--- config.mk ---
export PLATFORM = asap7
export DESIGN_NAME = aes_feeder
export DESIGN_NICKNAME = d
export VERILOG_FILES = /design/src/rtl/aes_feeder_pkg.sv /design/src/rtl/aes_feeder.sv
export SDC_FILE = /design/constraint.sdc
export NUM_CORES = 2
export LEC_CHECK = 0
export BUFFER_PORTS_ARGS = -buffer_cell BUFx4_ASAP7_75t_R
export CELL_PAD_IN_SITES_DETAIL_PLACEMENT = 0
export CELL_PAD_IN_SITES_GLOBAL_PLACEMENT = 1
export CORE_ASPECT_RATIO = 0.7
export CORE_UTILIZATION = 30
export CORNER = TC
export CTS_CLUSTER_DIAMETER = 30
export DETAILED_ROUTE_END_ITERATION = 6
export PLACE_DENSITY = 0.71
export SETUP_SLACK_MARGIN = 20.0
export SLEW_MARGIN = 20
export SYNTH_ARGS = -nofsm -noshare
export SYNTH_HDL_FRONTEND = slang
export SYNTH_SLANG_ARGS = --single-unit
--- constraint.sdc ---
# times in ps, capacitances in fF
create_clock -name clk -period 1250 [get_ports clk]
set_clock_uncertainty 20 [all_clocks]
set_input_delay 312.5 -clock clk [delete_from_list [all_inputs] [get_ports clk]]
set_output_delay 312.5 -clock clk [all_outputs]
set_load 2 [all_outputs]
--- src/rtl/aes_feeder_pkg.sv ---
// Shared types and helpers for the AES block feeder.
// Holds the FSM state encoding, the sideband width default and the byte-lane
// helpers that turn a big-endian stream word into the aes_api byte order.
package aes_feeder_pkg;

  // Feeder control states.
  typedef enum logic [1:0] {
    IDLE    = 2'd0,
    COLLECT = 2'd1,
    ISSUE   = 2'd2,
    GAP     = 2'd3
  } state_e;

  localparam int          BYPASS_W_DEFAULT = 289;
  localparam int          WORDS_PER_BLOCK  = 4;
  localparam logic [15:0] MSG_BYTES_MAX    = 16'hFFFF;

  // Byte-reverse a stream word so that its earliest byte (word[31:24]) lands
  // in the lowest byte lane, then zero every lane past the valid byte count.
  // n_bytes == 0 means all four bytes are valid.
  function automatic logic [31:0] rev_mask_word(input logic [31:0] word,
                                                input logic [1:0]  n_bytes);
    logic [31:0] rev;
    rev = {word[7:0], word[15:8], word[23:16], word[31:24]};
    case (n_bytes)
      2'd1:    rev = rev & 32'h0000_00FF;
      2'd2:    rev = rev & 32'h0000_FFFF;
      2'd3:    rev = rev & 32'h00FF_FFFF;
      default: rev = rev;
    endcase
    return rev;
  endfunction

  // Number of message bytes carried by one accepted word.
  function automatic logic [2:0] word_bytes(input logic       last_word,
                                            input logic [1:0] n_bytes);
    logic [2:0] nb;
    if (last_word && (n_bytes != 2'd0)) nb = {1'b0, n_bytes};
    else                                nb = 3'd4;
    return nb;
  endfunction

  // Saturating add for the running message byte count.
  function automatic logic [15:0] sat_add16(input logic [15:0] acc,
                                            input logic [2:0]  inc);
    logic [16:0] sum;
    sum = {1'b0, acc} + {14'd0, inc};
    return sum[16] ? MSG_BYTES_MAX : sum[15:0];
  endfunction

endpackage

--- src/rtl/aes_feeder.sv ---
// Purpose: packs a 32-bit byte stream into 128-bit aes_api blocks with a
//          captured sideband, last-block flag and total message byte count.
// Latency: o_new pulses 1 cycle after the block's final word is accepted.
// Backpressure: o_ready drops for ISSUE_GAP cycles starting at each o_new;
//          i_valid while o_ready=0 is ignored (no transfer).
//
// Ports:
//   clk, reset     single clock, synchronous active-high reset
//   i_word         stream word, i_word[31:24] is the earliest byte
//   i_valid        i_word valid; transfers when o_ready is also high
//   i_last_word    word is the final word of the message
//   i_bytes        valid bytes in the final word (0 means 4)
//   i_bypass_text  sideband, sampled with the first word of a message
//   o_ready        block accepts i_word this cycle
//   o_plain_text   byte-reversed, zero-filled block (stream byte j at [8j+7:8j])
//   o_new          one-cycle block strobe
//   o_last         set on the o_new of the message's final block
//   o_bypass_text  sideband of the message that owns the issued block
//   o_msg_bytes    saturating message byte count, valid while o_last=1
module aes_feeder
  import aes_feeder_pkg::*;
#(
  parameter int ISSUE_GAP = 2,
  parameter int BYPASS_W  = BYPASS_W_DEFAULT
) (
  input  logic                clk,
  input  logic                reset,
  input  logic [31:0]         i_word,
  input  logic                i_valid,
  input  logic                i_last_word,
  input  logic [1:0]          i_bytes,
  input  logic [BYPASS_W-1:0] i_bypass_text,
  output logic                o_ready,
  output logic [127:0]        o_plain_text,
  output logic                o_new,
  output logic                o_last,
  output logic [BYPASS_W-1:0] o_bypass_text,
  output logic [15:0]         o_msg_bytes
);

  // GAP lasts ISSUE_GAP-1 cycles; the counter starts at 0 on GAP entry, so the
  // final GAP cycle is the one where the counter reads ISSUE_GAP-2. Unused
  // when ISSUE_GAP == 1 because GAP is skipped entirely.
  localparam logic [3:0] GAP_LAST = 4'(ISSUE_GAP - 2);

  // ---------------------------------------------------------------------------
  // State
  // ---------------------------------------------------------------------------
  state_e              state_q, state_d;
  logic [1:0]          widx_q, widx_d;          // next word slot in the block
  logic [3:0]          gap_cnt_q, gap_cnt_d;
  logic [127:0]        asm_q, asm_d;            // block under assembly, output byte order
  logic [127:0]        plain_q, plain_d;        // issued block, held until the next issue
  logic [BYPASS_W-1:0] byp_stage_q, byp_stage_d; // sideband of the message in progress
  logic [BYPASS_W-1:0] byp_out_q, byp_out_d;     // sideband of the issued block
  logic [15:0]         msg_bytes_q, msg_bytes_d;
  logic                last_q, last_d;           // issued/pending block is the final one

  // ---------------------------------------------------------------------------
  // Transfer decode
  // ---------------------------------------------------------------------------
  logic                accept;
  logic                first_word;
  logic                blk_done;
  logic [31:0]         placed_word;
  logic [127:0]        asm_merged;
  logic [2:0]          word_nb;
  logic [BYPASS_W-1:0] byp_msg;

  always_comb begin
    accept      = i_valid && o_ready;
    first_word  = accept && (state_q == IDLE);
    // A block closes on its 4th word or on the message's last word. In IDLE
    // the slot index is always 0, so only i_last_word can close it there.
    blk_done    = accept && (i_last_word || (widx_q == 2'(WORDS_PER_BLOCK - 1)));

    // i_bytes only matters on the last word; earlier words are always full.
    placed_word = rev_mask_word(i_word, i_last_word ? i_bytes : 2'd0);
    word_nb     = word_bytes(i_last_word, i_bytes);

    // Unfilled slots of asm_q are already zero, so a plain slot write keeps
    // the zero-fill guarantee for short final blocks.
    asm_merged  = asm_q;
    asm_merged[{widx_q, 5'd0} +: 32] = placed_word;

    // A single-word message closes in IDLE, before the stage register has
    // taken the new sideband, so use the input directly in that case.
    byp_msg     = (state_q == IDLE) ? i_bypass_text : byp_stage_q;
  end

  // ---------------------------------------------------------------------------
  // FSM: state register
  // ---------------------------------------------------------------------------
  always_ff @(posedge clk) begin
    if (reset) begin
      state_q <= IDLE;
    end else begin
      state_q <= state_d;
    end
  end

  // ---------------------------------------------------------------------------
  // FSM: next state
  // ---------------------------------------------------------------------------
  always_comb begin
    state_d = state_q;
    case (state_q)
      IDLE: begin
        if (accept) state_d = i_last_word ? ISSUE : COLLECT;
      end
      COLLECT: begin
        if (blk_done) state_d = ISSUE;
      end
      ISSUE: begin
        if (ISSUE_GAP == 1) state_d = last_q ? IDLE : COLLECT;
        else                state_d = GAP;
      end
      GAP: begin
        if (gap_cnt_q == GAP_LAST) state_d = last_q ? IDLE : COLLECT;
      end
      default: state_d = IDLE;
    endcase
  end

  // ---------------------------------------------------------------------------
  // FSM: outputs. Handshake and strobes are forced low while reset is held so
  // nothing transfers or issues in the reset cycle itself.
  // ---------------------------------------------------------------------------
  always_comb begin
    o_ready = 1'b0;
    o_new   = 1'b0;
    o_last  = 1'b0;
    if (!reset) begin
      case (state_q)
        IDLE, COLLECT: o_ready = 1'b1;
        ISSUE: begin
          o_new  = 1'b1;
          o_last = last_q;
        end
        default: ;
      endcase
    end
  end

  // ---------------------------------------------------------------------------
  // Datapath next values
  // ---------------------------------------------------------------------------
  always_comb begin
    widx_d      = widx_q;
    gap_cnt_d   = 4'd0;
    asm_d       = asm_q;
    plain_d     = plain_q;
    byp_stage_d = byp_stage_q;
    byp_out_d   = byp_out_q;
    msg_bytes_d = msg_bytes_q;
    last_d      = last_q;

    if (state_q == GAP) gap_cnt_d = gap_cnt_q + 4'd1;

    if (first_word) begin
      byp_stage_d = i_bypass_text;
      msg_bytes_d = sat_add16(16'd0, word_nb);
    end else if (accept) begin
      msg_bytes_d = sat_add16(msg_bytes_q, word_nb);
    end

    if (blk_done) begin
      // Hand the completed block to the output registers and start the next
      // block from an all-zero assembly buffer.
      plain_d   = asm_merged;
      byp_out_d = byp_msg;
      last_d    = i_last_word;
      asm_d     = '0;
      widx_d    = 2'd0;
    end else if (accept) begin
      asm_d     = asm_merged;
      widx_d    = widx_q + 2'd1;
    end
  end

  // ---------------------------------------------------------------------------
  // Datapath registers
  // ---------------------------------------------------------------------------
  always_ff @(posedge clk) begin
    if (reset) begin
      widx_q      <= 2'd0;
      gap_cnt_q   <= 4'd0;
      asm_q       <= '0;
      plain_q     <= '0;
      byp_stage_q <= '0;
      byp_out_q   <= '0;
      msg_bytes_q <= 16'd0;
      last_q      <= 1'b0;
    end else begin
      widx_q      <= widx_d;
      gap_cnt_q   <= gap_cnt_d;
      asm_q       <= asm_d;
      plain_q     <= plain_d;
      byp_stage_q <= byp_stage_d;
      byp_out_q   <= byp_out_d;
      msg_bytes_q <= msg_bytes_d;
      last_q      <= last_d;
    end
  end

  assign o_plain_text  = plain_q;
  assign o_bypass_text = byp_out_q;
  assign o_msg_bytes   = msg_bytes_q;

endmodule

==> flow_metrics.py <==
metrics = {
    "status": {
        "status": "finished, final reports clean",
    },
    "floorplanning": {
        "initial_core_util": 0.3020,
        "fp.dieArea_mm2": 0.002041,
        "rows": 133,
        "io_pins": 763,
        "fp.dieW_um": 53.58,
        "coreArea_mm2": 0.001850,
        "dieHeight_um": 38.10,
    },
    "timing": {
        "rsz0062_at_grt": "no",
        "fin_crit_sh": 0.6712,
        "slew_headroom": 0.09761,
        "period_needed_ps": 839.1,
        "timing.final.hold_violations": 0,
        "setup-violations-final": 0,
        "maxSlewViolCount": 0,
        "fmax_ghz": 1.192,
        "finalSetupTns_ps": 0,
        "tightest_slew_ps": 288.8,
        "setup_ws_ps": 410.9,
    },
    "critical_path": {
        "crit_required_ps": 918,
        "crit_type": "in -> out",
        "arrival_ps": 507,
        "reg2reg_from": "state_q[0]",
        "worstRegToRegCells": 6,
        "start_kind": "input pin",
        "r2r_setup_slack_ps": 666,
        "cp_max_fo": 78,
        "r2r-end": "byp_stage_q[109]",
        "worstSetupEndpointType": "output port",
    },
    "run": {
        "maxCapViolCount": 0,
    },
    "route": {
        "via_count": 40680,
        "drtIter0Drc": 932,
        "route.detailed.drc": 0,
        "routed_wl_um": 15500,
        "wire_per_inst_um": 2.948,
        "final_antenna_net_count": 0,
        "highest_layer": "M6",
        "firstDrtPassIters": 4,
        "wl_m2_um": 5986,
        "via_per_inst": 7.740,
        "route.m4.wl_um": 1700,
        "dr_wl_m3_um": 6561,
    },
    "cts": {
        "clk_pin_slew_ps": 19,
        "tritoncts.num_buffers": 46,
        "clock_latency_ps": 94,
        "clock_path_buffers": 3,
        "cts_hold_buffers": 0,
        "cts_tree": "done",
        "clkSinkCount": 859,
        "post_cts_resized": 0,
        "root_buffer": "BUFx16f",
        "htreeDepth": 2,
        "cts_setup_buffers": 0,
    },
    "pwr": {
        "p_comb_frac": 0.179,
        "p_per_area_mw_per_mm2": 3074,
        "swShare": 0.2630,
        "leakagePower_nw": 663.2,
        "ir_drop_mv": 1.414,
        "pwr-share-seq": 0.466,
        "p_int_mw": 1.483,
        "p_total_mw": 2.013,
        "clkPwrFrac": 0.355,
        "switchingPower_uw": 529.3,
    },
    "synthesis": {
        "syn_area_um2": 558.6,
        "ys_warn_count": 1,
        "ys_seq_elements": 859,
        "ys_async_sr_fraction": 0,
        "yosys.cell_types.count": 29,
        "mappedNetlistNets": 4662,
        "ys_seq_area_frac": 0.4484,
        "synthFlopType": "DFFHQNx1",
        "postSynthCellCount": 4333,
        "syn_area_per_cell_um2": 0.1289,
    },
    "layout": {
        "final_cell_mix": "DFFHQNx1 (859), NAND2x1 (846), OA211x2 (838)",
        "n_antenna_cell": 0,
        "layout_commonest_cell": "DFFHQNx1",
        "area_growth_pct": 17.19,
        "final_nets": 5150,
        "drive_gt1_frac": 0.3722,
    },
    "grt": {
        "grt_max_degree": 153,
        "track_usage": 0.08698,
        "grt_pass1_wl_um": 22210,
        "gr-total-overflow": 0,
        "grt_pass1_vias": 35810,
    },
    "placement": {
        "port_buffers": 762,
        "hpwl_um": 10460,
        "place_ws_ps": 396.9,
        "place_congestion": 0.5638,
    },
    "worst_hold_path": {
        "hold_end": "o_msg_bytes[15]",
        "worstHoldStart": "o_msg_bytes[15]",
        "holdPathStages": 1,
        "hold_class": "reg -> reg",
    },
}
## kinds of logic (layout without fill, tap and decap cells)
| group | count (synthesis) | count (layout) | share of synthesized area |
|---|---|---|---|
| simple gates | 1340 | 1340 | 0.2110 |
| compound gates | 1294 | 1294 | 0.2476 |
| flops | 859 | 859 | 0.4484 |
| buf+inv | 828 | 1350 | 0.08944 |
| xor+xnor | 9 | 9 | 0.002584 |
| fa+ha+maj | 3 | 3 | 0.0009657 |
## power groups by stage
stage               combinational [mW]  sequential (mW)  clock (mW)
finish                           0.360            0.939       0.714
global route                     0.377            0.940       0.747
CTS                              0.354            0.941       0.723
detailed placement               0.352            0.968           0
global placement                 0.350            0.968           0
floorplan                        0.249            0.963           0
## through the flow
stage | instances | hold WS (ps) | util | instance area [µm²]
floorplan | 4333 | 34.12 | - | 558.6
global route | 5256 | 41.04 | 0.3539 | 654.7
global placement | 5156 | 37.45 | 0.3367 | 622.9
finish | 5256 | 38.55 | 0.3539 | 654.7
detailed placement | 5158 | 36.99 | 0.3372 | 623.8
CTS | 5240 | 37.75 | 0.3505 | 648.5
## critical path, cell delays in order
cell and delay, ps:
BUFx12 27, INVx6 57, AND3x1 42, NAND2x1 11, INVx1 9, BUFx4 24
## routing by layer
layer  vias up  global-route usage
M1       15380                   -
M2       22260              0.1966
M3        2276              0.1535
M4         756             0.04128
M5          16             0.03962
M6           0            0.001297
M7           -                   0
## Yosys cell counts, types with 13 or more instances
library cell	instances	area share
NAND2x1	846	0.13
NOR2x1	420	0.066
OA211x2	838	0.17
AND2x2	22	0.0034
OA21x2	21	0.0038
OR3x1	13	0.0020
BUFx3	30	0.0047
BUFx6f	22	0.0057
AO21x1	422	0.066
DFFHQNx1	859	0.45
INVx1	445	0.035
BUFx2	326	0.043
## how the worst max path moves through the flow
| stage | start | end | slack [ps] |
|---|---|---|---|
| after detailed placement | reset | byp_stage_q[102] | 397 |
| after global routing | reset | o_last | 403 |
| after global placement | reset | byp_stage_q[108] | 398 |
| after CTS | reset | o_last | 417 |
| final | reset | o_last | 411 |
| after floorplan | reset | o_last | 485 |
## flip-flops by register name (all words and copies together) (netlist names)
| signal | count |
|---|---|
| last_q | 1 |
| widx_q | 2 |
| gap_cnt_q | 4 |
| o_bypass_text | 289 |
| o_plain_text | 128 |
| byp_stage_q | 289 |
| state_q | 2 |
| asm_q | 128 |
| o_msg_bytes | 16 |
## area by class of cell
type | instances | area (µm²)
inverters | 447 | 19.64
fillers | 8479 | 1195
clock inverters | 17 | 2.260
flip-flops and latches | 859 | 250.5
clock buffers | 65 | 22.45
well taps | 401 | 11.69
repair buffers | 821 | 89.94
multi-input cells | 2646 | 258.2
Note: power is estimated with default switching activity, not from simulation.
